`src/rtl/foobar_pkg.sv`:
```
// Shared types for the foobar logging path.
//   kind_t  : event classification, bit 1 = foo, bit 0 = bar
//   event_t : one captured event at the default count width
//   CNT_W   : default width of the foobar count field
package foobar_pkg;

  localparam int CNT_W = 8;

  typedef enum logic [1:0] {
    KIND_NONE   = 2'b00,
    KIND_BAR    = 2'b01,
    KIND_FOO    = 2'b10,
    KIND_FOOBAR = 2'b11
  } kind_t;

  typedef struct packed {
    kind_t            kind;
    logic [CNT_W-1:0] count;
  } event_t;

endpackage

```
`src/rtl/sync_fifo.sv`:
```
// Generic first-word-fall-through synchronous FIFO.
// Ports:
//   clk, rst      : clock, synchronous active-low reset
//   push, wdata   : write request and data; accepted when not full, or
//                   when full and an effective pop frees a slot that edge
//   pop           : read request; ignored while empty
//   rdata         : head entry (mem[rd_ptr]), valid whenever !empty
//   level         : occupancy 0..DEPTH (registered)
//   full, empty   : registered flags derived from the level counter
module sync_fifo #(
  parameter int WIDTH = 10,
  parameter int DEPTH = 8
) (
  input  logic                     clk,
  input  logic                     rst,
  input  logic                     push,
  input  logic [WIDTH-1:0]         wdata,
  input  logic                     pop,
  output logic [WIDTH-1:0]         rdata,
  output logic [$clog2(DEPTH):0]   level,
  output logic                     full,
  output logic                     empty
);

  localparam int AW = $clog2(DEPTH);
  localparam int LW = AW + 1;

  logic [WIDTH-1:0] mem [DEPTH];
  logic [AW-1:0]    wr_ptr;
  logic [AW-1:0]    rd_ptr;
  logic             do_push;
  logic             do_pop;
  logic [LW-1:0]    level_next;

  assign do_pop  = pop & ~empty;
  // A full FIFO still takes a write when the head leaves on the same edge.
  assign do_push = push & (~full | do_pop);

  always_comb begin
    level_next = level;
    if (do_push && !do_pop) level_next = level + LW'(1);
    else if (do_pop && !do_push) level_next = level - LW'(1);
  end

  always_ff @(posedge clk) begin
    if (!rst) begin
      wr_ptr <= '0;
      rd_ptr <= '0;
      level  <= '0;
      full   <= 1'b0;
      empty  <= 1'b1;
    end else begin
      // DEPTH is a power of two, so the pointers wrap on their own.
      if (do_push) wr_ptr <= wr_ptr + AW'(1);
      if (do_pop)  rd_ptr <= rd_ptr + AW'(1);
      level <= level_next;
      full  <= (level_next == LW'(DEPTH));
      empty <= (level_next == '0);
    end
  end

  // Storage carries no reset; stale contents are never visible because
  // the read side is qualified by empty.
  always_ff @(posedge clk) begin
    if (do_push) mem[wr_ptr] <= wdata;
  end

  assign rdata = mem[rd_ptr];

endmodule

```
`src/rtl/foobar_event_fifo.sv`:
```
// Captures foo/bar events from the foobar counter stage and buffers them
// for a downstream logger.
// Ports:
//   clk, rst             : clock, synchronous active-low reset
//   en, foo, bar, count  : foobar stage outputs; an event is captured when
//                          en & (foo | bar) at a rising edge
//   out_valid/out_ready  : output handshake (see below)
//   out_kind, out_count  : head entry, forced to 0 while empty
//   level, full, empty   : occupancy status
//   drop_count           : saturating count of events lost to overflow
//
// Handshake: an entry transfers on a rising edge where out_valid and
// out_ready are both 1. out_valid never drops and out_kind/out_count never
// change while out_valid = 1 and out_ready = 0. out_ready is ignored while
// out_valid = 0.
module foobar_event_fifo #(
  parameter int CNT_W  = 8,
  parameter int DEPTH  = 8,
  parameter int DROP_W = 8
) (
  input  logic                   clk,
  input  logic                   rst,
  input  logic                   en,
  input  logic                   foo,
  input  logic                   bar,
  input  logic [CNT_W-1:0]       count,
  output logic                   out_valid,
  input  logic                   out_ready,
  output logic [1:0]             out_kind,
  output logic [CNT_W-1:0]       out_count,
  output logic [$clog2(DEPTH):0] level,
  output logic                   full,
  output logic                   empty,
  output logic [DROP_W-1:0]      drop_count
);

  import foobar_pkg::*;

  localparam int W = 2 + CNT_W;

  kind_t          cap_kind;
  logic           push_req;
  logic           pop;
  logic           drop;
  logic [W-1:0]   wdata;
  logic [W-1:0]   rdata;

  assign cap_kind = kind_t'({foo, bar});
  assign push_req = en & (foo | bar);
  assign pop      = out_valid & out_ready;
  // Lost only when there is no room now and no slot freed this edge.
  assign drop     = push_req & full & ~pop;
  assign wdata    = {cap_kind, count};

  sync_fifo #(
    .WIDTH (W),
    .DEPTH (DEPTH)
  ) u_fifo (
    .clk   (clk),
    .rst   (rst),
    .push  (push_req),
    .wdata (wdata),
    .pop   (pop),
    .rdata (rdata),
    .level (level),
    .full  (full),
    .empty (empty)
  );

  assign out_valid = ~empty;
  assign out_kind  = empty ? 2'b00 : rdata[W-1 -: 2];
  assign out_count = empty ? '0 : rdata[CNT_W-1:0];

  always_ff @(posedge clk) begin
    if (!rst) begin
      drop_count <= '0;
    end else if (drop && (drop_count != '1)) begin
      drop_count <= drop_count + DROP_W'(1);
    end
  end

endmodule

```
`config.mk`:
```
export PLATFORM = asap7
export DESIGN_NAME = foobar_event_fifo
export DESIGN_NICKNAME = d
export VERILOG_FILES = /design/src/rtl/foobar_pkg.sv /design/src/rtl/sync_fifo.sv /design/src/rtl/foobar_event_fifo.sv
export SDC_FILE = /design/constraint.sdc
export NUM_CORES = 1
export LEC_CHECK = 0
export ABC_AREA = 1
export BUFFER_PORTS_ARGS = -buffer_cell BUFx2_ASAP7_75t_R
export CORE_AREA = 1 1 16 16.2
export CORNER = WC
export DETAILED_ROUTE_END_ITERATION = 10
export DIE_AREA = 0 0 17 17.2
export GPL_TIMING_DRIVEN = 0
export PLACE_DENSITY = 0.6
export SETUP_SLACK_MARGIN = 30.0
export SLEW_MARGIN = 10
export SYNTH_ARGS = -nofsm -noshare
export SYNTH_HDL_FRONTEND = slang
export SYNTH_HIERARCHICAL = 1
export SYNTH_MINIMUM_KEEP_SIZE = 0
export SYNTH_SLANG_ARGS = --single-unit
export TNS_END_PERCENT = 20
```
`constraint.sdc`:
```
# times in ps, capacitances in fF
create_clock -name clk -period 697 [get_ports clk]
set_input_delay 34.85 -clock clk [delete_from_list [all_inputs] [get_ports clk]]
set_output_delay 34.85 -clock clk [all_outputs]
set_load 5 [all_outputs]
```
==> flow_summary.toml, run 1 <==
[clocking]
cts_buffers = 9
ctsResizeCount = 0
cts_tree = "done"
hold_buffers = 12
clockRootBuffer = "BUFx4"
cts_setup_buffers = 0
path_clk_slew_ps = 47
clockBufferDepth = 2
insertion_delay_ps = 97
cts.sinks = 103
h-tree-depth = 3

[floorplan]
ios = 39
rows = 56
die_width_um = 17
core_sq_um = 226.2
die-area_sq_um = 292.4
initial_core_util = 0.3218
dieHeight_um = 17.20

[flow_run]
cap_violations = 0

[critical_path]
cp-end-kind = "primary output"
cp.required_ps = 662
arrival_ps = 520
reg2reg_from = "u_fifo/empty$_SDFF_PN1_"
crit_path_top_delay_cell = "DFFHQNx1"
critPathMaxFanout = 10
r2r-end = "u_fifo/mem[5][3]$_DFFE_PP_"
cpMostUsedCell = "AO21x1"
cp_cell_sequence = "INVx1, BUFx2, AO21x1, AO21x1, AO21x1, OAI21x1, AND2x2, BUFx2"
r2r_slack_ps = 190
max_stage_delay_ps = 113
critPathKind = "reg -> out"
crit_path_start_kind = "flop"
reg2reg_depth = 10

[synth]
synth_comb_area_leader = "compound AO/OA/AOI/OAI gates"
synth_area_sq_um = 72.78
yosys_warnings = 33
ys_seq_area_frac = 0.4127
avgSynthCellArea_sq_um = 0.1270
yosys.area_share.adder = 0
synth-compound-area-share = 0.2831
synth.top_cell.area_share = 0.4127
syn-num-nets = 587
synth_top_area_cell = "DFFHQNx1"
netlist_top_cells_area = "DFFHQNx1 41%, AO21x1 18%, NOR2x1 13%"
synth_cells = 573
synth-xor-area-share = 0.01322
synthSimpleGateAreaFrac = 0.2312
synthArstFlopShare = 0
synth_most_common_cell = "AO21x1"
ys_types = 25
synth_seq_cells = 103
synthFlopType = "DFFHQNx1"
yosys-top-cells-count = "152 x AO21x1, 106 x NOR2x1, 103 x DFFHQNx1, 31 x INVx1"

[timing]
rsz0062_at_grt = "no"
max_slew.worst_pin.slew_ps = 167.0
drv_slew = 0
finalSetupTns_ps = 0
hold-worst-slack_ps = 8.716
setup_viol = 0
slew-limit-headroom = 0.4782
fin_skew_ps = 6.482
hold_viol = 0
fmax_mhz = 1801
fin_crit_sh = 0.7966
min_period_ps = 555.2
timing.final.ws_setup_ps = 141.8

[placed_design]
gp_congestion = 0.5517
pre_cts_slack_ps = 194.3
port_buffers = 38
placed_area_sq_um = 78.82
hpwl_um = 1081

[route]
drt_iter0_markers = 120
drt_wl_total_um = 1507
routedWlPerCell_um = 2.007
first_pass_iters = 3
ant_nets = 0
post-route-drc-count = 0
post_drt_via_cell_ratio = 6.565
vias = 4930

[final_layout]
area_delta_synth_final_pct = 12.72
fillerInstances = 1086
final_layout_size_suffix_gt1_frac = 0.2613
diodes = 0
nets = 648
fin_util = 0.3628
design_area_sq_um = 82.04

[worst_hold_path]
hold_class = "in -> reg"
min_to = "drop_count[7]$_SDFFE_PN0P_"
hold_start = "en"
hold_depth = 5

[global_route]
grt_max_degree = 19
grt-ovfl-total = 0
track_usage = 0.06489
grt_pass1_wl_um = 2384
grt_pass1_vias = 4850

[power]
powerDensity_nw_per_um2 = 4516
p_leak_uw = 0.9923
peakVddDrop_uv = 1472

[run_status]
status = "completed"
## registers in the layout, indices dropped and copies added (netlist names), named ones only
name and flops:
u_fifo/full 1, u_fifo/rd_ptr 3, u_fifo/mem 80, u_fifo/level 4, u_fifo/empty 1, u_fifo/wr_ptr 3
drop_count 8
## layout make-up
class	count	area, sq um	share of cell area
multi-input cells	404	38.39	0.4679
flip-flops and latches	103	30.03	0.3661
repair buffers	50	3.645	0.04443
well taps	112	3.266	0.03981
plain buffers	31	2.756	0.03359
inverters	35	1.604	0.01955
clock buffers	10	1.356	0.01653
clock inverters	6	0.9914	0.01208
## power by group
part / internal, uW / total, uW / switching [uW]
clock network: 33.9 / 82.9 / 49.0
logic: 51.6 / 94.9 / 42.7
registers: 176 / 193 / 16.1
## worst max path at each step
stage	from	to	slack, ps	cells past startpoint
global placement	u_fifo/empty$_SDFF_PN1_	u_fifo/mem[0][3]$_DFFE_PP_	201	10
detailed placement	u_fifo/empty$_SDFF_PN1_	u_fifo/mem[5][9]$_DFFE_PP_	194	10
CTS	flop	out_kind[1]	143	8
floorplan	u_fifo/empty$_SDFF_PN1_	u_fifo/mem[3][0]$_DFFE_PP_	177	10
finish	flop	out_kind[1]	142	8
global route	flop	out_kind[1]	124	8
## metrics by stage
| stage | total power [uW] | instances |
|---|---|---|
| 2_1_floorplan | 277.2 | 573 |
| 5_1_grt | 381.9 | 751 |
| 4_1_cts | 372.2 | 751 |
| 3_5_place_dp | 292.4 | 723 |
| 6_report | 370.5 | 751 |
| 3_3_place_gp | 291.4 | 723 |
## kinds of logic after synthesis
family          count (synthesis)
compound gates                217
simple gates                  181
xor+xnor                        6
flops                         103
buf+inv                        66
## worst max-delay path: cells and delay by family, from the launching register on
family                 cells  cell delay, ps
buffers and inverters      3             138
and+or+nand+nor            1              33
DFF                        1             113
AOI/OAI and AO/OA          4             134
## layer usage
metal	track usage	share of wire	routed length (um)	vias up
M1	-	-	-	2011
M2	0.1513	0.42	639	2687
M3	0.1289	0.48	725	211
M4	0.02244	0.076	115	21
M5	0.01429	0.018	27	0
M6	0	0	0	0
M7	0	0	0	-
## placed cells by master, fill, tap and decap left out, types with 4 or more instances in the layout
master    count
NAND2x1      25
AND2x2       27
OA21x2       15
XOR2x2        6
AO21x2        8
BUFx3         5
BUFx6f        4
NAND2x2       5
INVx1        31
NOR2x2        4
BUFx4         9
DFFHQNx1    103
AND3x1        5
AO21x1      152
NOR2x1      106
BUFx2        69
AOI21x1      14
OAI21x1      27
Power figures use the tool's default switching activity.
==> inputs of run 2 (changes only) <==
ABC_AREA = 0   (was 1)
CORE_AREA = 1 1 15.9 16.1   (was 1 1 16 16.2)
DIE_AREA = 0 0 16.9 17.1   (was 0 0 17 17.2)
PLACE_DENSITY = 0.62   (was 0.6)
clock period = 490 ps   (was 697 ps; I/O delays follow)
==> run 2 against run 1 <==
The run now ends with setup timing unresolved. Largest power group unchanged. Non-clock buffer count up 20. Sequential power up 36%. Die area decreased by 1.2%. Power is 44% higher. Cell count grew 0.93%. Sequential share of layout area decreased by 0.99 points. Synthesized area shrank 1.6%. Largest cell class unchanged. Core utilization rose by 2.0 points. Critical path depth fell by 1. Worst hold slack lost 2.3 ps.
==> flow_summary.toml, run 2 <==
[synth]
synthArstFlopShare = 0
ys_seq_area_frac = 0.4193
synth_most_common_cell = "DFFHQNx1"
synth.top_cell.area_share = 0.4193
synth-compound-area-share = 0.2394
yosys_warnings = 33
syn-num-nets = 582
synth_comb_area_leader = "simple AND/OR/NAND/NOR gates"
synth_cells = 568
netlist_top_cells_area = "DFFHQNx1 42%, NAND2x1 12%, OA21x2 10%"
synth-xor-area-share = 0.01119
avgSynthCellArea_sq_um = 0.1261
synth_area_sq_um = 71.63
synthSimpleGateAreaFrac = 0.2516
ys_types = 27
synthFlopType = "DFFHQNx1"
synth_seq_cells = 103
yosys.area_share.adder = 0
yosys-top-cells-count = "103 x DFFHQNx1, 97 x NAND2x1, 72 x OA21x2, 56 x INVx1, 36 x AO21x1"
synth_top_area_cell = "DFFHQNx1"

[timing]
timing.final.ws_setup_ps = -4.012
hold-worst-slack_ps = 6.424
hold_viol = 0
min_period_ps = 494.0
slew-limit-headroom = 0.6550
finalSetupTns_ps = -10.03
max_slew.worst_pin.slew_ps = 110.4
rsz0062_at_grt = "yes"
drv_slew = 0
setup_viol = 6
fin_skew_ps = 7.713
fin_crit_sh = 1.008
fmax_mhz = 2024

[critical_path]
reg2reg_from = "u_fifo/empty$_SDFF_PN1_"
critPathMaxFanout = 10
r2r-end = "u_fifo/mem[7][0]$_DFFE_PP_"
crit_path_start_kind = "flop"
reg2reg_depth = 9
cp-end-kind = "primary output"
cp.required_ps = 466
arrival_ps = 470
r2r_slack_ps = 30
critPathKind = "reg -> out"

[final_layout]
design_area_sq_um = 84.33
nets = 657
largest_register = "u_fifo/mem"
final_cell_mix = "103 x DFFHQNx1, 88 x NAND2x1, 72 x OA21x2"
area_delta_synth_final_pct = 17.73
final_common_cell = "DFFHQNx1"
fin_util = 0.3824
final_layout_size_suffix_gt1_frac = 0.4290
largest_reg_flops = 80
largestRegisters = "u_fifo/mem x80, drop_count x8, u_fifo/level x4"
diodes = 0

[route]
first_pass_iters = 4
post-route-drc-count = 0
post_drt_via_cell_ratio = 6.455
drt_wl_total_um = 1394
routedWlPerCell_um = 1.839
drt_iter0_markers = 92
dr_wl_m3_um = 676
ant_nets = 0
m2_length_um = 587
wl_m4_um = 108
vias = 4893

[clocking]
cts_tree = "done"
path_clk_slew_ps = 45
cts_buffers = 9
cts.sinks = 103
clockRootBuffer = "BUFx4"
clockBufferDepth = 2
insertion_delay_ps = 99
h-tree-depth = 3

[floorplan]
rows = 55
dieHeight_um = 17.10
die-area_sq_um = 289.0
core_sq_um = 220.5
die_width_um = 16.90
ios = 39
initial_core_util = 0.3248

[global_route]
grt-ovfl-total = 0
track_usage = 0.05960
grt_pass1_vias = 4676
grt_pass1_wl_um = 2233
grt_max_degree = 18

[placed_design]
port_buffers = 38
gp_congestion = 0.5484
placed_area_sq_um = 77.70
hpwl_um = 1030
pre_cts_slack_ps = 12.28

[power]
cell_internal_pwr_uw = 392.1
peakVddDrop_uv = 2093
switching_power_uw = 141.5
swShare = 0.2646
p_leak_uw = 1.162
powerDensity_nw_per_um2 = 6341
pwr-share-comb = 0.244
clkPwrFrac = 0.265
power_frac_seq = 0.491

[run_status]
violations = "setup timing"
status = "finished with violations"

[worst_hold_path]
hold_start = "foo"
min_to = "u_fifo/mem[5][9]$_DFFE_PP_"
hold_depth = 3
hold_class = "in -> reg"

[flow_run]
cap_violations = 0
## run 2: how the worst max path moves through the flow
stage,start,to,depth (start not counted)
2_1_floorplan,u_fifo/empty$_SDFF_PN1_,u_fifo/mem[7][0]$_DFFE_PP_,9
3_3_place_gp,u_fifo/empty$_SDFF_PN1_,u_fifo/mem[7][6]$_DFFE_PP_,9
4_1_cts,flop,out_kind[0],7
6_report,flop,out_kind[0],7
5_1_grt,flop,out_count[7],7
3_5_place_dp,u_fifo/empty$_SDFF_PN1_,u_fifo/mem[7][0]$_DFFE_PP_,9
## run 2: worst max-delay path: stages (launching register included)
cell and delay [ps]:
DFFHQNx1 90, BUFx6f 39, BUFx2 46, OA211x2 55, AO21x1 37, OA21x2 41, AND2x2 33, BUFx6f 29
## run 2: power groups by stage
stage	Sequential, uW	Clock (uW)	Combinational [uW]
2_1_floorplan	269	0	104
3_3_place_gp	271	0	120
3_5_place_dp	271	0	121
4_1_cts	263	143	129
5_1_grt	264	148	138
6_report	262	142	131
## run 2: final cells by class
cell class	count	area [sq um]
multi-input cells	371	36.63
repair buffers	64	5.555
inverters	57	2.595
flip-flops and latches	103	30.03
fillers	1039	136.2
well taps	110	3.208
clock inverters	3	0.2916
plain buffers	37	3.820
clock buffers	13	2.202
## run 2: logic make-up (layout without fill, tap and decap cells)
kind of cell    count (synthesis)  in the layout
flops                         103            103
simple gates                  203            203
compound gates                163            163
xor+xnor                        5              5
buf+inv                        94            174
## run 2: timing repair
action                                  CTS  global route
pin swaps                                 0            13
setup buffers                             1             1
gates cloned                              0             2
endpoints found under the setup margin   69            33
hold buffers                             17             5
endpoints found under the hold margin    87            22
gates resized for setup                  50            20
## run 2: per-stage QoR
| step | total power (uW) | std cells |
|---|---|---|
| global placement | 391.1 | 716 |
| global route | 550.4 | 758 |
| finish | 534.8 | 758 |
| CTS | 535.0 | 750 |
| floorplan | 373.1 | 568 |
| detailed placement | 392.3 | 716 |
## run 2: metal layers
layer,GRT usage,share of wire,up-vias
M1,-,-,2026
M2,0.1377,0.42,2644
M3,0.1185,0.48,201
M4,0.02060,0.077,22
M5,0.01378,0.016,0
M6,0,0,0
M7,0,0,-
